File: src/rtl/spi_pkg.sv
// Shared types and default constants for the spi_block write-side arbiter.
package spi_pkg;

  localparam int SPI_DATA_W  = 32;
  localparam int SPI_ARB_GAP = 2;

  typedef enum logic [1:0] {
    IDLE  = 2'd0,
    WRITE = 2'd1,
    GAP   = 2'd2
  } arb_state_t;

endpackage

File: src/rtl/rr_arb2.sv
// Two-way winner picker: combinational selection, registered round-robin pointer.
// With FIXED set the pointer is a constant 0, giving requester 0 priority.
module rr_arb2 #(
  parameter bit FIXED = 1'b0
) (
  input  logic       clk,
  input  logic       rst,
  input  logic [1:0] valid,
  input  logic       update,
  output logic       winner
);

  logic ptr;

  generate
    if (FIXED) begin : g_fixed
      assign ptr = 1'b0;
    end else begin : g_rr
      // After an accept the pointer favours the requester that just lost.
      always_ff @(posedge clk) begin
        if (rst) begin
          ptr <= 1'b0;
        end else if (update) begin
          ptr <= ~winner;
        end
      end
    end
  endgenerate

  always_comb begin
    winner = 1'b0;
    if (valid == 2'b11) begin
      winner = ptr;
    end else if (valid[1]) begin
      winner = 1'b1;
    end
  end

endmodule

File: src/rtl/spi_wr_arbiter.sv
// Two-requester round-robin write arbiter/sequencer in front of spi_block wr/data_in.
// Define SPI_ARB_FIXED_PRIO_EN to make requester 0 always win when both are valid.
module spi_wr_arbiter
  import spi_pkg::*;
#(
  parameter int DATA_W     = SPI_DATA_W,
  parameter int GAP_CYCLES = SPI_ARB_GAP,
  parameter int TIMEOUT    = 64,
  parameter int CNT_W      = 8
) (
  input  logic              clk,
  input  logic              rst,
  input  logic              req0_valid,
  input  logic [DATA_W-1:0] req0_data,
  output logic              req0_ready,
  input  logic              req1_valid,
  input  logic [DATA_W-1:0] req1_data,
  output logic              req1_ready,
  input  logic              full_alarm,
  input  logic              empty_alarm,
  output logic              wr,
  output logic [DATA_W-1:0] spi_data,
  output logic [1:0]        grant,
  output logic              drop,
  output logic [CNT_W-1:0]  drop_count,
  output logic              drained
);

  localparam int STALL_W = (TIMEOUT > 1) ? $clog2(TIMEOUT) : 1;
  localparam logic [STALL_W-1:0] STALL_LAST = STALL_W'(TIMEOUT - 1);
  localparam int GAP_W = (GAP_CYCLES > 1) ? $clog2(GAP_CYCLES) : 1;
  localparam logic [GAP_W-1:0] GAP_LAST = GAP_W'((GAP_CYCLES > 0) ? GAP_CYCLES - 1 : 0);
  localparam logic [CNT_W-1:0] CNT_MAX = '1;

  arb_state_t          state;
  logic [STALL_W-1:0]  stall_cnt;
  logic [GAP_W-1:0]    gap_cnt;
  logic                winner;
  logic                any_valid;
  logic                idle;
  logic                timeout_hit;
  logic                accept;
  logic [DATA_W-1:0]   win_data;

`ifdef SPI_ARB_FIXED_PRIO_EN
  rr_arb2 #(.FIXED(1'b1)) u_pick (
    .clk    (clk),
    .rst    (rst),
    .valid  ({req1_valid, req0_valid}),
    .update (accept),
    .winner (winner)
  );
`else
  rr_arb2 #(.FIXED(1'b0)) u_pick (
    .clk    (clk),
    .rst    (rst),
    .valid  ({req1_valid, req0_valid}),
    .update (accept),
    .winner (winner)
  );
`endif

  // A timed-out stall forces an accept even though the FIFO is still full.
  always_comb begin
    any_valid   = req0_valid | req1_valid;
    idle        = (state == IDLE);
    timeout_hit = full_alarm && (stall_cnt == STALL_LAST);
    accept      = !rst && idle && any_valid && (!full_alarm || timeout_hit);
    win_data    = winner ? req1_data : req0_data;
    req0_ready  = accept && !winner;
    req1_ready  = accept && winner;
    drained     = idle && !any_valid && empty_alarm;
  end

  always_ff @(posedge clk) begin
    if (rst) begin
      state      <= IDLE;
      wr         <= 1'b0;
      drop       <= 1'b0;
      spi_data   <= '0;
      grant      <= '0;
      drop_count <= '0;
      stall_cnt  <= '0;
      gap_cnt    <= '0;
    end else begin
      wr   <= 1'b0;
      drop <= 1'b0;
      unique case (state)
        IDLE: begin
          if (accept) begin
            grant     <= winner ? 2'b10 : 2'b01;
            stall_cnt <= '0;
            if (full_alarm) begin
              drop <= 1'b1;
              if (drop_count != CNT_MAX) begin
                drop_count <= drop_count + 1'b1;
              end
            end else begin
              spi_data <= win_data;
              wr       <= 1'b1;
              state    <= WRITE;
            end
          end else if (full_alarm && any_valid) begin
            stall_cnt <= stall_cnt + 1'b1;
          end else begin
            stall_cnt <= '0;
          end
        end
        WRITE: begin
          stall_cnt <= '0;
          gap_cnt   <= '0;
          state     <= (GAP_CYCLES == 0) ? IDLE : GAP;
        end
        GAP: begin
          if (gap_cnt == GAP_LAST) begin
            state <= IDLE;
          end else begin
            gap_cnt <= gap_cnt + 1'b1;
          end
        end
        default: state <= IDLE;
      endcase
    end
  end

endmodule

File: config.mk
export PLATFORM = ihp-sg13g2
export DESIGN_NAME = spi_wr_arbiter
export DESIGN_NICKNAME = d
export VERILOG_FILES = /design/src/rtl/spi_pkg.sv /design/src/rtl/rr_arb2.sv /design/src/rtl/spi_wr_arbiter.sv
export SDC_FILE = /design/constraint.sdc
export NUM_CORES = 1
export LEC_CHECK = 0
export ABC_CLOCK_PERIOD_IN_PS = 1550
export BUFFER_PORTS_ARGS = -buffer_cell sg13g2_buf_4
export CAP_MARGIN = 5
export CORE_AREA = 18 18 124 127
export DETAILED_ROUTE_END_ITERATION = 7
export DIE_AREA = 0 0 142 145
export PLACE_DENSITY_LB_ADDON = 0.25
export SETUP_SLACK_MARGIN = 0.5
export SLEW_MARGIN = 30
export SYNTH_ARGS = -nofsm -noshare
export SYNTH_HDL_FRONTEND = slang
export SYNTH_SLANG_ARGS = --single-unit
File: constraint.sdc
create_clock -name clk -period 1.55 [get_ports clk]
set_input_delay 0.31 -clock clk [delete_from_list [all_inputs] [get_ports clk]]
set_output_delay 0.31 -clock clk [all_outputs]
set_load 0.02 [all_outputs]
File: ihp-sg13g2_excerpts/config.mk
# Some lines of ihp-sg13g2/config.mk
# A value set with ?= is a default, which the design's own settings replace.
export DONT_USE_CELLS += \
sg13g2_lgcp_1 \
sg13g2_sighold \
sg13g2_slgcp_1 \
sg13g2_dfrbp_2
export IO_PLACER_V ?= Metal2
export IO_PLACER_H ?= Metal3
export CORE_MARGIN ?= 17.5
export PLACE_DENSITY ?= 0.65
export MIN_ROUTING_LAYER    ?= Metal2
export MAX_ROUTING_LAYER    ?= Metal5
File: ihp-sg13g2_excerpts/tech.lef
# Some lines of ihp-sg13g2/lef/sg13g2_tech.lef
LAYER Metal1
  TYPE ROUTING ;
  DIRECTION HORIZONTAL ;
  PITCH 0.42 ;
  WIDTH 0.16 ;
END Metal1
LAYER Metal2
  TYPE ROUTING ;
  DIRECTION VERTICAL ;
  PITCH 0.48 ;
  WIDTH 0.20 ;
END Metal2
LAYER Metal3
  TYPE ROUTING ;
  DIRECTION HORIZONTAL ;
  PITCH 0.42 ;
  WIDTH 0.20 ;
END Metal3
LAYER Metal4
  TYPE ROUTING ;
  DIRECTION VERTICAL ;
  PITCH 0.48 ;
  WIDTH 0.20 ;
END Metal4
LAYER Metal5
  TYPE ROUTING ;
  DIRECTION HORIZONTAL ;
  PITCH 0.42 ;
  WIDTH 0.20 ;
END Metal5
# Some lines of ihp-sg13g2/lef/sg13g2_stdcell.lef
SITE CoreSite
  CLASS CORE ;
  SIZE 0.48 BY 3.78 ;
END CoreSite
File: ihp-sg13g2_excerpts/setRC.tcl
# Some lines of ihp-sg13g2/setRC.tcl
# Resistance in kohm and capacitance in pF, per um of wire. Final timing uses extracted values instead.
set_layer_rc -layer Metal2 -resistance 2.53519E-03 -capacitance 1.69121E-04
set_layer_rc -layer Metal3 -resistance 1.54329E-03 -capacitance 1.82832E-04
set_layer_rc -layer Metal4 -resistance 6.31424E-04 -capacitance 1.66454E-04
set_layer_rc -layer Metal5 -resistance 6.84051E-04 -capacitance 8.57431E-05
set_wire_rc -signal -resistance 2.07259E-03 -capacitance 1.73072E-04
set_wire_rc -clock -resistance 2.48603E-03 -capacitance 1.44812E-04
File: ihp-sg13g2_excerpts/cells.lib
/* Excerpt of the cell library that the flow read, with its values unchanged. It holds, for a
   selection of cell families, the type with the most total area after synthesis (run 1). It also
   covers part of the worst setup path after layout (run 1). Some of that path's arcs have their
   delay table, in full. Other cells, attributes and tables are omitted. */
/* ihp-sg13g2/lib/sg13g2_stdcell_typ_1p20V_25C.lib */
library (sg13g2_stdcell_typ_1p20V_25C) {
  delay_model : table_lookup;
  capacitive_load_unit (1,pf);
  leakage_power_unit : "1pW";
  time_unit : "1ns";
  voltage_unit : "1V";
  nom_temperature : 25;
  nom_voltage : 1.2;
  operating_conditions (sg13g2_stdcell_typ_1p20V_25C) {
    process : 1;
    temperature : 25;
    voltage : 1.2;
  }
  lu_table_template (TIMING_DELAY_7x7ds1) {
    variable_1 : input_net_transition;
    variable_2 : total_output_net_capacitance;
  }
  cell (sg13g2_buf_8) {
    area : 23.5872;
    cell_leakage_power : 692.69;
    pin (X) {
      direction : "output";
      function : "A";
    }
    pin (A) {
      direction : "input";
      capacitance : 0.00856578;
    }
  }
  cell (sg13g2_dfrbpq_1) {
    area : 48.9888;
    cell_leakage_power : 510.516;
    pin (Q) {
      direction : "output";
      function : "IQ";
    }
    pin (CLK) {
      direction : "input";
      capacitance : 0.00276968;
    }
    pin (D) {
      direction : "input";
      capacitance : 0.00141962;
    }
    pin (RESET_B) {
      direction : "input";
      capacitance : 0.00508666;
    }
    ff (IQ,IQN) {
      clear : "RESET_B'";
      clocked_on : "CLK";
      next_state : "D";
    }
  }
  cell (sg13g2_dfrbpq_2) {
    area : 50.8032;
    pin (Q) {
      direction : "output";
      function : "IQ";
      timing () {
        related_pin : "CLK";
        timing_sense : non_unate;
        timing_type : rising_edge;
        cell_rise (TIMING_DELAY_7x7ds1) {
          index_1 ("0.0186, 0.0966, 0.174, 0.3294, 0.6408, 1.263, 2.5074");
          index_2 ("0.001, 0.0468, 0.078, 0.1296, 0.216, 0.36, 0.6");
          values ( \
            "0.167479, 0.239245, 0.282804, 0.354412, 0.474129, 0.673521, 1.006", \
            "0.205028, 0.276785, 0.320311, 0.392013, 0.511729, 0.711206, 1.04357", \
            "0.230715, 0.302456, 0.345941, 0.417511, 0.537241, 0.736556, 1.0695", \
            "0.269105, 0.340814, 0.384362, 0.455974, 0.575667, 0.774967, 1.10725", \
            "0.3243, 0.396061, 0.439583, 0.511148, 0.630938, 0.830225, 1.16242", \
            "0.400433, 0.47233, 0.515871, 0.587529, 0.707205, 0.906748, 1.23883", \
            "0.502744, 0.575123, 0.618683, 0.690349, 0.810033, 1.00941, 1.34157" \
          );
        }
      }
    }
    pin (CLK) {
      direction : "input";
      capacitance : 0.00277906;
    }
    pin (D) {
      direction : "input";
      capacitance : 0.00142328;
    }
    pin (RESET_B) {
      direction : "input";
      capacitance : 0.00513072;
    }
    ff (IQ,IQN) {
      clear : "RESET_B'";
      clocked_on : "CLK";
      next_state : "D";
    }
  }
  cell (sg13g2_mux2_1) {
    area : 18.144;
    cell_leakage_power : 246.339;
    pin (X) {
      direction : "output";
      function : "(!S*A0)+(S*A1)";
    }
    pin (A0) {
      direction : "input";
      capacitance : 0.00278055;
    }
    pin (A1) {
      direction : "input";
      capacitance : 0.00288461;
    }
    pin (S) {
      direction : "input";
      capacitance : 0.00505031;
    }
  }
  cell (sg13g2_nor2_1) {
    area : 7.2576;
    cell_leakage_power : 82.9235;
    pin (Y) {
      direction : "output";
      function : "!(A+B)";
    }
    pin (A) {
      direction : "input";
      capacitance : 0.00304068;
    }
    pin (B) {
      direction : "input";
      capacitance : 0.00291906;
    }
  }
  cell (sg13g2_o21ai_1) {
    area : 9.072;
    pin (Y) {
      direction : "output";
      function : "!((A1+A2)*B1)";
      timing () {
        related_pin : "A1";
        timing_sense : negative_unate;
        timing_type : combinational;
        cell_fall (TIMING_DELAY_7x7ds1) {
          index_1 ("0.0186, 0.0966, 0.174, 0.3294, 0.6408, 1.263, 2.5074");
          index_2 ("0.001, 0.0234, 0.039, 0.0648, 0.108, 0.18, 0.3");
          values ( \
            "0.0463427, 0.141384, 0.206096, 0.312835, 0.491527, 0.788969, 1.28459", \
            "0.0732122, 0.176555, 0.241735, 0.348663, 0.527427, 0.824863, 1.32033", \
            "0.089886, 0.206298, 0.274053, 0.382101, 0.560917, 0.858647, 1.35448", \
            "0.11147, 0.254549, 0.329951, 0.444608, 0.626838, 0.925009, 1.42063", \
            "0.137592, 0.328458, 0.419869, 0.550991, 0.749079, 1.05726, 1.55546", \
            "0.166737, 0.433131, 0.552685, 0.716619, 0.949946, 1.29328, 1.81636", \
            "0.199399, 0.565233, 0.732938, 0.954609, 1.25187, 1.66783, 2.264" \
          );
        }
      }
    }
    pin (A1) {
      direction : "input";
      capacitance : 0.00337155;
    }
    pin (A2) {
      direction : "input";
      capacitance : 0.0033406;
    }
    pin (B1) {
      direction : "input";
      capacitance : 0.00320963;
    }
  }
}
# Word level (Yosys, flattened, before mapping)
# Index checks and enable logic that the tools add are counted.
# W data, S select, Z words.
[op_classes]
add_sub_neg = 3
n_eq_ne = 8
mux = 15
bitwise_logic = 5
n_reduce_logical = 22
[ops]
columns = ["cell", "n"]
rows = [
  ["$mux W32", 1],
  ["$mux W6", 2],
  ["$pmux W6 S2", 1],
  ["$logic_and A1 B1 Y1", 9],
  ["$add A8 B1 Y8 const B", 1],
  ["$mux W2", 4],
  ["$ne A8 B8 Y1 const B", 1],
  ["$add A6 B1 Y6 const B", 1],
  ["$eq A6 B6 Y1 const B", 1],
  ["$pmux W2 S3", 1],
  ["$reduce_and A3 Y1", 2],
  ["$mux W1", 5],
  ["$eq A2 B2 Y1 const B", 2],
  ["$logic_not A1 Y1", 4],
  ["$ne A2 B2 Y1 const B", 2],
  ["$not A1 Y1", 4],
  ["$reduce_and A4 Y1", 1],
  ["$reduce_bool A2 Y1", 2],
  ["$reduce_or A3 Y1", 1],
  ["$eq A2 B1 Y1 const B", 1],
  ["$logic_not A2 Y1", 1],
  ["$ne A2 B1 Y1 const B", 1],
  ["$pmux W1 S2", 1],
  ["$reduce_and A2 Y1", 1],
  ["3 further kinds", 3],
]
[totals]
register_bits = 54
out_inout_bits = 47
elab_cells = 62

# Longest topological paths before layout
# Gate-level depths: netlist (run 1).
[depth]
ltp_word = 6
mapped_depth = 7
mapped_depth_nobuf = 6

# By module
# Synthesis (run 1) repeated with hierarchy kept, for this count alone.
[unflattened]
hier_cells = 298
area_unflattened_um2 = 5100.3
[modules_own_cells]
columns = ["module", "n_inst", "cells_each", "area_per_inst_um2"]
rows = [
  ["spi_wr_arbiter", 1, 290, 4991.4],
  ["rr_arb2", 1, 8, 108.9],
]

# Worst setup path after synthesis (run 1)
# Ideal clock, no wire load.
[synth_timing]
path_kind = "input to output"
from = "input rst"
to = "output req1_ready"
arrival_time_ns = 0.894
path_slack_ns = 0.346
stages = 4
cell_sequence = "buf_8 > nor4_2 > o21ai_1 > nor2_1"
[synth_between]
elab_chain_cells = 5
[synth_lines]
columns = ["element", "line", "text"]
rows = [
  ["start, declared", "spi_wr_arbiter.sv:12", "input logic rst,"],
  ["$logic_not A1 Y1", "spi_wr_arbiter.sv:68", "accept = !rst && idle && any_valid && (!full_alarm || timeout_hit);"],
  ["$logic_and A1 B1 Y1 (3 in series)", "spi_wr_arbiter.sv:68", ""],
  ["$logic_and A1 B1 Y1", "spi_wr_arbiter.sv:71", "req1_ready = accept && winner;"],
  ["end, declared", "spi_wr_arbiter.sv:18", "output logic req1_ready,"],
]
# No other way between the ends.

# Worst setup path in the final report (run 1)
[layout_timing]
from = "register stall_cnt[4]"
to = "register grant[1]"
[layout_between]
elab_chain_cells = 5
[layout_lines]
columns = ["element", "line", "text"]
rows = [
  ["start, declared", "spi_wr_arbiter.sv:36", "logic [STALL_W-1:0] stall_cnt;"],
  ["start signal, assigned", "spi_wr_arbiter.sv:104", "stall_cnt <= stall_cnt + 1'b1;"],
  ["$eq A6 B6 Y1", "spi_wr_arbiter.sv:67", "timeout_hit = full_alarm && (stall_cnt == STALL_LAST);"],
  ["$logic_and A1 B1 Y1", "spi_wr_arbiter.sv:67", ""],
  ["$logic_or A1 B1 Y1", "spi_wr_arbiter.sv:68", ""],
  ["$logic_and A1 B1 Y1", "spi_wr_arbiter.sv:68", ""],
  ["$reduce_and A2 Y1 (no source line)", "n/a", ""],
  ["end signal, assigned", "spi_wr_arbiter.sv:91", "grant <= winner ? 2'b10 : 2'b01;"],
  ["end, declared", "spi_wr_arbiter.sv:23", "output logic [1:0] grant,"],
]
# No other way between the ends.
# A chain may end at the register's enable or synchronous reset.

# Use of the excerpt's cells after synthesis (run 1)
[synth_cell_usage]
columns = ["lib_cell", "n", "area_um2"]
rows = [
  ["dfrbpq_1", 53, 2596.4],
  ["mux2_1", 32, 580.6],
  ["nor2_1", 75, 544.3],
  ["buf_8", 4, 94.3],
  ["o21ai_1", 9, 81.6],
  ["types not in the excerpt (24)", 111, 1037.8],
  ["all cells", 284, 4935.2],
]

# Cell delays on the worst setup path of the routed design (run 1)
# Loads are pin plus wire capacitance. Wire resistance can move a delay away from a plain table lookup.
[layout_launch]
path_kind = "register to register"
launch_clock_arrival_ns = 0.2344
[layout_path_arcs]
columns = ["lib_cell", "pins", "edge_in_out", "input_wire_delay_ns", "input_transition_ns", "output_load_pF", "cell_delay_ns"]
rows = [
  ["dfrbpq_2", "CLK to Q", "rise to rise", 0.0000, 0.0548, 0.0074, 0.1949],
  ["nand4_1", "D to Y", "rise to fall", 0.0001, 0.0302, 0.0062, 0.1279],
  ["nor2_2", "B to Y", "fall to rise", 0.0000, 0.1030, 0.0087, 0.0809],
  ["o21ai_1", "A1 to Y", "rise to fall", 0.0001, 0.0652, 0.0061, 0.0852],
  ["buf_4", "A to X", "fall to fall", 0.0001, 0.0633, 0.0263, 0.1013],
  ["nor2_2", "B to Y", "fall to rise", 0.0006, 0.0349, 0.0134, 0.0747],
  ["buf_1", "A to X", "rise to rise", 0.0001, 0.0726, 0.0062, 0.0879],
  ["buf_1", "A to X", "rise to rise", 0.0001, 0.0358, 0.0045, 0.0674],
  ["buf_1", "A to X", "rise to rise", 0.0000, 0.0286, 0.0056, 0.0676],
  ["buf_1", "A to X", "rise to rise", 0.0001, 0.0324, 0.0030, 0.0615],
  ["buf_1", "A to X", "rise to rise", 0.0000, 0.0228, 0.0060, 0.0661],
  ["buf_1", "A to X", "rise to rise", 0.0001, 0.0336, 0.0040, 0.0648],
  ["buf_2", "A to X", "rise to rise", 0.0000, 0.0263, 0.0088, 0.0716],
  ["nand2b_1", "A_N to Y", "rise to rise", 0.0001, 0.0293, 0.0032, 0.0630],
]
[layout_capture]
arrival_time_ns = 1.4506
t_required_ns = 1.6718
path_slack_ns = 0.2212

==> results.md, run 1 <==
* Critical path type: reg -> reg
* Die X at 142 um
* Cell Area, Synth at 4940 um^2
* Sw frac at a little under a fifth
* Reg2reg end: grant[1]
* Core Region at 11200 um^2
* Clock insertion delay at the later pin of the skew report at around 0.23 ns
* Status: completed
* Flop pwr share at between 60% and 70%
* Compound-Gate Fraction of Synth Area at 3.13%
* Slowest CP cell: dfrbpq_2
* Filler Cells Inserted at 470
* Syn_area_per_cell at approximately 17 um^2
* Tap cells at 0
* Worst Tran Pin Value at 0.294 ns
* Hold Crit Start: rst
* Maximum VDD drop at 4.01 mV
* Layout net count at 589
* Final Setup Violations at 0
* Synth top area share at a little over half
* Initial antenna violation count at 0
* Xor-xnor portion of the synthesized cell area at about 1.8%
* Worst Hold Slack at 0.233 ns
* Crit-path max FO at 4
* R2R setup slack at 0.22 ns
* I/O pin count at roughly 120
* Post-synth cell types at 29
* Largest net degree at the start of global routing at 9
* Clock Power Share at 16.7%
* Fin crit share at 85.7%
* Vias per cell at 4.97
* Per-cell routed wire length at ~26 um
* Minimum clock period after layout at 1.33 ns
* Via Count at 2585
* Yosys warns at 1
* RSZ-0062 raised after global routing: true
* Layout cell share with drive strength beyond 1 at 49.0%
* ANT nets after route at 0
* Lkg Pwr at 246 nW
* DRC viols at 0
* Worst Hold Class: in -> reg
* Cell chain of the critical path: nand4_1 -> nor2_2 -> o21ai_1 -> buf_4 -> nor2_2 -> buf_1 -> buf_1 -> buf_1 -> buf_1 -> buf_1 -> buf_1 -> buf_2 -> nand2b_1
* Root Driver: buf_4
* Part of the Yosys area used for sequential elements at 52.6%
* Int Pwr at 0.00251 W
* Clock-pin slew on the worst setup and hold paths at approximately 0.050 ns
* Worst path max stage delay at about 0.19 ns
* Worst path required time at 1.67 ns
* Die span in y at 145 um
* Clk buf depth at 2
* Hold path cells at 2
* Slew headroom at between 80% and 90%
* R2R cell count at 13
* Worst Hold Endpoint: drop_count[5]
* Fmax at 0.753 GHz
* FF+latch count, synth at between 50 and 60
* CTS tree: built
* Count leader, synth: nor2_1
* Power density over the cells at 359 nW/um^2
* Pins over their fanout limit at 0
* Switching power at approximately 0.00058 W
* RR Startpoint: stall_cnt[4]
* Critical Path Most Common Cell: buf_1
* H-tree depth at 3
* Synth top area cells: dfrbpq_1 53%, mux2_1 12%, nor2_1 11%
* Die area at approximately 21000 um^2
* 1st-iter DRT viols at 180
* Synth area leader: dfrbpq_1
* Fin Setup TNS at 0 ns
* # rows at 28
* PortBufs at 116
* Crit path max-delay family: buffers and inverters
* Area share of and/or/nand/nor cells after synthesis at 25.3%
* CTS Hold Buffers Added at 0
* TritonCTS buffer count at 9
* DP HPWL at 9.35 mm
* Largest family of logic cells by synthesized area: simple AND/OR/NAND/NOR gates
* Worst Setup Start Kind: flop
* Syn Inst Count at 284
* Vias in the first global route at 2671
* Pre-antenna DRT Iters at 4
* First-pass GRT wire length at 18.3 mm
* Main synth FF type: dfrbpq_1
* CP Buf/Inv Count at 8
* Sink Count at 53
* Max Cap Viol at 0
* Combinational group share of total power at 19.9%
* Skew final at a little over 0.007 ns
* Post-synthesis mux area share at about an eighth
* WP data arrival at 1.45 ns
* Initial Util at 44.2%
* DRT Wirelength at 13.3 mm
* CP endpoint kind: flop
* Fin. Hold Viols at 0
* Routability Congestion at ~0.52
* Grt ovf at 0
* Top cells by instance count after synthesis: 75 x nor2_1, 53 x dfrbpq_1, 36 x nor3_1
* GRT Overall Usage at 8.03%
* Area Growth Syn to Fin at 74.3%
* Max Slew Vio Count at 0
* Diodes inserted at 0
-- kinds of logic (layout without fill, tap and decap cells) --
family                    after synthesis  after routing
AOI/OAI and AO/OA                      17             17
muxes                                  32             32
DFF                                    53             53
xor gates and xnor gates                6              6
other                                   1             53
buffers and inverters                  28            212
and+or+nand+nor                       147            147
-- layout make-up --
| type | count | area [um^2] | area share [%] |
|---|---|---|---|
| clock buffer | 9 | 131 | 1.52 |
| tie | 53 | 385 | 4.47 |
| clock inverter | 3 | 16.3 | 0.190 |
| multi-input combinational | 202 | 2470 | 28.8 |
| timing repair buffer | 189 | 2920 | 34.0 |
| sequential | 53 | 2610 | 30.3 |
| inverter | 11 | 65.3 | 0.759 |
-- worst max path at each step --
stage / from / end / depth (start not counted)
after floorplan: rst / req1_ready / 4
after global placement: req0_valid / spi_data[2] / 8
after detailed placement: req1_valid / spi_data[20] / 8
after CTS: stall_cnt[5] / req1_ready / 6
after global routing: stall_cnt[4] / grant[1] / 13
final: stall_cnt[4] / grant[1] / 13
-- metrics by stage --
step / std cells / setup slack [ns] / utilization [%] / area [um^2] / total power, W
final: 520 / 0.221 / 77.0 / 8600 / 0.00309
after global routing: 520 / 0.127 / 77.0 / 8600 / 0.00320
after CTS: 509 / 0.250 / 69.1 / 7720 / 0.00296
after detailed placement: 463 / 0.149 / 62.8 / 7020 / 0.00240
after global placement: 463 / 0.163 / 62.8 / 7020 / 0.00239
after floorplan: 336 / 0.420 / - / 5400 / 0.00220
-- power by group through the flow --
stage | logic (W) | clock network, W | registers, W
global route | 0.000655 | 0.000586 | 0.00196
finish | 0.000615 | 0.000516 | 0.00196
global placement | 0.000411 | 0 | 0.00198
detailed placement | 0.000419 | 0 | 0.00198
floorplan | 0.000194 | 0 | 0.00201
CTS | 0.000483 | 0.000525 | 0.00196
-- metal layers --
metal	GRT usage (%)	routed length (um)	vias to the layer above
Metal5	0	18	-
Metal4	0	411	2
Metal3	11.0	4880	52
Metal2	22.3	8030	1117
Metal1	-	-	1414
-- placed cells by master (no fill, tap or decap), drive strengths merged, types with 2 or more instances in the layout --
master	instances
a21oi	8
and3	3
buf	198
dfrbpq	53
inv	14
mux2	32
nand2	8
nand2b	2
nand3	4
nand4	5
nor2	75
nor2b	4
nor3	36
nor4	2
o21ai	9
or3	3
tiehi	53
xnor2	3
xor2	3
-- registers in the layout, indices dropped and copies added (netlist names) --
name / cells
wr: 1
state: 2
drop: 1
spi_data: 32
grant: 2
gap_cnt: 1
stall_cnt: 6
drop_count: 8
-- timing repair --
action	in CTS	in global routing
endpoints found under the setup margin	43	48
setup buffers	34	11
resized for setup	55	110
pin swaps	13	47
Note: power is estimated with default switching activity, not from simulation.
==> run 2: changes to the inputs <==
--- a/config.mk
+++ b/config.mk
@@ -9,6 +9,7 @@
 export BUFFER_PORTS_ARGS = -buffer_cell sg13g2_buf_4
 export CAP_MARGIN = 5
 export CORE_AREA = 18 18 124 127
+export CTS_BUF_LIST = sg13g2_buf_8
 export DETAILED_ROUTE_END_ITERATION = 7
 export DIE_AREA = 0 0 142 145
 export PLACE_DENSITY_LB_ADDON = 0.25
==> results.md, run 2 (same netlist as run 1, synthesis figures left out) <==
* Fin Setup TNS at 0 ns
* Layout net count at around 590
* PortBufs at 116
* Vias per cell at 4.89
* Via Count at 2568
* Worst Hold Class: in -> reg
* R2R setup slack at 0.30 ns
* Worst Setup Start Kind: flop
* Die area at 20600 um^2
* Max Slew Vio Count at 0
* Clock-pin slew on the worst setup and hold paths at 0.03 ns
* H-tree depth at 3
* Metal3 WL post-DR at approximately 4.8 mm
* Area Growth Syn to Fin at 70.6%
* Lkg Pwr at 251 nW
* 1st-iter DRT viols at 168
* Slew headroom at 89.5%
* Reg2reg end: grant[1]
* DRT Wirelength at 12.4 mm
* Initial Util at 44.2%
* Power density over the cells at 392 nW/um^2
* Fin crit share at 82.7%
* WP data arrival at between 0.9 and 1 ns
* Largest reg by FF count: spi_data
* Maximum VDD drop at 3.30 mV
* Fmax at between 0.7 and 0.8 GHz
* Pins over their fanout limit at 0
* CTS tree: built
* Power Total at around 0.0033 W
* Worst Hold Slack at 0.249 ns
* Fin. Hold Viols at 0
* Crit path launch: stall_cnt[3]
* Minimum clock period after layout at 1.28 ns
* # rows at 28
* Status: completed
* TritonCTS buffer count at 9
* Diodes inserted at 0
* ANT nets after route at 0
* Clk buf depth at 2
* Metal2 WL at 7.43 mm
* Worst setup endpoint: req1_ready
* Worst path required time at 1.24 ns
* Initial antenna violation count at 0
* Core Region at 11200 um^2
* Worst Tran Pin Value at 0.263 ns
* Tap cells at 0
* DRC viols at 0
* Crit-path max FO at 4
* Final Setup Violations at 0
* Max Cap Viol at 0
* Largest net degree at the start of global routing at 9
* Post-Place Cells at 463
* Layout Utilization at between 70% and 80%
* First-pass GRT wire length at ~18 mm
* Max reg flops at 32
* R2R cell count at 12
* CP endpoint kind: output pin
* Clock insertion delay at the later pin of the skew report at 0.18 ns
* Per-cell routed wire length at 23.6 um
* Post-Layout Cell Count at 525
* Metal4 wire len at 147 um
* Grt ovf at 0
* GRT Overall Usage at 7.68%
* Biggest regs: spi_data (32), drop_count (8), stall_cnt (6)
* Layout cell share with drive strength beyond 1 at between 40% and 50%
* Pre-antenna DRT Iters at 4
* RR Startpoint: stall_cnt[3]
* Critical path type: reg -> out
* Die span in y at roughly 150 um
* I/O pin count at roughly 120
* Sink Count at 53
* Routability Congestion at 0.524
* Hold path cells at 2
* Commonest cells after routing, fill and taps aside: 115 x buf_4, 53 x tiehi, 46 x dfrbpq_1, 45 x buf_1, 38 x nor2_1
* Commonest non-fill, non-tap cell in the layout: buf_4
* Skew final at 0.00387 ns
* DP HPWL at a little over 9 mm
* Vias in the first global route at 2590
* RSZ-0062 raised after global routing: true
* Root Driver: buf_8
* Die X at 142 um
## run 2: layout make-up
| class | count | area (um^2) |
|---|---|---|
| clock buffers | 9 | 212 |
| clock inverters | 3 | 16.3 |
| fillers | 487 | 2760 |
| inverters | 11 | 65.3 |
| multi-input cells | 202 | 2330 |
| flip-flops and latches | 53 | 2610 |
| tie cells | 53 | 385 |
| repair buffers | 194 | 2800 |
## run 2: routing by layer
metal | vias up | share of wire (%) | GRT usage, %
Metal2 | 1121 | 60 | 20.7
Metal4 | 0 | 1.2 | 0
Metal5 | - | 0 | 0
Metal3 | 23 | 39 | 11.1
Metal1 | 1424 | - | -
## run 2: how the worst min path moves through the flow
stage / slack [ns] / endpoint / start
global route: 0.24 / drop_count[5] / rst
CTS: 0.24 / state[1] / rst
detailed placement: 0.30 / grant[1] / grant[1]
global placement: 0.29 / gap_cnt / gap_cnt
finish: 0.25 / drop_count[5] / rst
floorplan: 0.29 / stall_cnt[0] / stall_cnt[0]
## run 2: repair_timing
item                                    CTS  global route
endpoints found under the setup margin   43            46
hold buffers                              0             0
resized for setup                        42            83
pin swaps                                10            24
setup buffers                            23            27
## run 2: critical path: stages, from the launching register on
cell and delay, ns:
dfrbpq_2 0.19, nand4_1 0.13, nor2_2 0.08, o21ai_1 0.07
buf_4 0.10, nor2_2 0.06, buf_2 0.09, buf_8 0.07
## run 2: report_power, final
group | switching, W | internal, W
registers | 0.0000264 | 0.00194
logic | 0.000232 | 0.000338
clock network | 0.000328 | 0.000433
## run 2: metrics by stage
stage	setup WS [ns]	instance area, um^2
6_report	0.267	8420
2_1_floorplan	0.420	5400
3_5_place_dp	0.149	7020
4_1_cts	0.301	7690
3_3_place_gp	0.163	7020
5_1_grt	0.200	8420
==> run 3: changes to the inputs <==
--- a/config.mk
+++ b/config.mk
@@ -5,7 +5,7 @@
 export SDC_FILE = /design/constraint.sdc
 export NUM_CORES = 1
 export LEC_CHECK = 0
-export ABC_CLOCK_PERIOD_IN_PS = 1550
+export ABC_CLOCK_PERIOD_IN_PS = 1000
 export BUFFER_PORTS_ARGS = -buffer_cell sg13g2_buf_4
 export CAP_MARGIN = 5
 export CORE_AREA = 18 18 124 127
==> constraint.sdc (replaced) <==
create_clock -name clk -period 1 [get_ports clk]
set_input_delay 0.2 -clock clk [delete_from_list [all_inputs] [get_ports clk]]
set_output_delay 0.2 -clock clk [all_outputs]
set_load 0.02 [all_outputs]
==> results.md, run 3 (same netlist as run 1, synthesis figures left out) <==
* # rows at 28
* Critical path depth at 6
* Worst setup endpoint: req1_ready
* Core Region at 11200 um^2
* Initial Util at 44.2%
* Worst path max stage delay at 0.19 ns
* Max reg flops at 32
* Slowest CP cell: dfrbpq_2
* Grt ovf at 0
* R2R cell count at 9
* Failing checks: setup timing
* Largest reg by FF count: spi_data
* Crit-path max FO at 3
* 1st-iter DRT viols at 251
* Clk buf depth at 2
* Metal3 WL post-DR at 5.90 mm
* Critical path type: reg -> out
* Power Total at 0.00546 W
* Die span in y at approximately 150 um
* DRT Wirelength at 16.3 mm
* Max layer used: Metal4
* Lkg Pwr at roughly 220 nW
* Worst Hold Class: in -> reg
* GRT Overall Usage at around 9.7%
* Pins over their fanout limit at 0
* Cell chain of the critical path: nand4_1 -> nor2_2 -> buf_2 -> o21ai_1 -> nor2_2 -> buf_8
* Power density over the cells at 555 nW/um^2
* Largest net degree at the start of global routing at 9
* Maximum VDD drop at 5.96 mV
* Metal2 WL at 9.43 mm
* Slew headroom at 89.5%
* Minimum clock period after layout at between 1 and 1.5 ns
* Via Count at between 3000 and 4000
* Critical Path Most Common Cell: nor2_2
* Commonest non-fill, non-tap cell in the layout: buf_1
* Per-cell routed wire length at 28.3 um
* Max Slew Vio Count at 0
* Reg2reg end: drop_count[7]
* Root Driver: buf_8
* I/O pin count at 117
* Diodes inserted at 0
* Worst Hold Slack at between 0.3 and 0.4 ns
* Crit path max-delay family: simple AND/OR/NAND/NOR gates
* Final Setup Violations at 48
* H-tree depth at 3
* Crit path launch: stall_cnt[2]
* Worst path required time at 0.80 ns
* WP data arrival at around 1.1 ns
* R2R setup slack at -0.31 ns
* Skew final at around 0.0063 ns
* RR Startpoint: stall_cnt[2]
* Max Cap Viol at 0
* Worst Setup Start Kind: flop
* Pre-antenna DRT Iters at 4
* Metal4 wire len at approximately 990 um
* Post-Place Cells at 494
* Die X at about 140 um
* DP HPWL at 9.74 mm
* PortBufs at ~120
* Setup slack after layout at -0.315 ns
* Initial antenna violation count at 0
* CP endpoint kind: output pin
* Layout net count at 641
* Sink Count at 53
* Vias in the first global route at 3007
* Fmax at between 0.7 and 0.8 GHz
* CP Buf/Inv Count at 2
* First-pass GRT wire length at 22.0 mm
* Clock-pin slew on the worst setup and hold paths at roughly 0.03 ns
* Tap cells at 0
* Fin crit share at 131%
* Worst Tran Pin Value at 0.264 ns
* Fin Setup TNS at -9.54 ns
* Vias per cell at 5.28
* Clock insertion delay at the later pin of the skew report at approximately 0.18 ns
* Post-Layout Cell Count at 576
* Area Growth Syn to Fin at 99.2%
* Fin. Hold Viols at 0
* Biggest regs: spi_data (32), drop_count (8), stall_cnt (6)
* Status: complete, but fails checks
* ANT nets after route at 0
* CTS tree: built
* CTS Hold Buffers Added at 0
* TritonCTS buffer count at 9
* Layout cell share with drive strength beyond 1 at between 50% and 60%
* DRC viols at 0
* RSZ-0062 raised after global routing: true
* Commonest cells after routing, fill and taps aside: 80 x buf_1, 75 x buf_4, 69 x nor2_2, 69 x buf_8, 53 x tiehi
* Routability Congestion at around 0.55
* Die area at 20600 um^2
run 3: cell count changes in the layout (fill, tap and decap cells not counted), sizes merged:
cell  change
buf      +47
inv       +4
run 3: how the worst min path moves through the flow:
stage                              from            to  slack [ns]  depth (start not counted)
after global placement     spi_data[31]  spi_data[31]        0.29                          2
after global routing      req0_data[17]  spi_data[17]        0.32                          4
after detailed placement   spi_data[12]  spi_data[12]        0.30                          2
after CTS                    full_alarm          drop        0.29                          3
after floorplan                 gap_cnt       gap_cnt        0.28                          2
final                     req0_data[10]  spi_data[10]        0.32                          4
run 3: metrics by stage:
stage               instance area (um^2)  worst slack [ns]  util (%)
CTS                                 9390            -0.240      84.0
detailed placement                  7590            -0.226      67.9
floorplan                           5570            0.0144         -
global route                        9830            -0.402      87.9
global placement                    7590            -0.135      67.9
finish                              9830            -0.315      87.9
run 3: per-layer routing:
layer	vias to the layer above	track usage, %
Metal5	-	0
Metal4	0	0.308
Metal3	118	13.5
Metal2	1394	26.4
Metal1	1527	-
run 3: report_power, final:
group | internal (W) | switching, W | total, W
Clock | 0.000685 | 0.000572 | 0.00126
Combinational | 0.000672 | 0.000444 | 0.00112
Sequential | 0.00303 | 0.0000559 | 0.00308
run 3: tightest hold or removal path, delay by kind of cell:
kind,cells,cell delay [ns]
mux,1,0.11
simple gates,2,0.10
buf+inv,1,0.06
run 3: timing repair:
| item | 4_1_cts | 5_1_grt |
|---|---|---|
| setup buffers | 43 | 23 |
| endpoints found under the setup margin | 100 | 100 |
| pin swaps | 57 | 23 |
| resized for setup | 189 | 37 |
run 3: cell type report:
class                           instances  area (um^2)
Tie cell                               53          385
Sequential cell                        53         2670
Inverter                               11         96.2
Timing Repair Buffer                  241         3830
Fill cell                             310         1350
Clock inverter                          7         38.1
Clock buffer                            9          212
Multi-Input combinational cell        202         2590
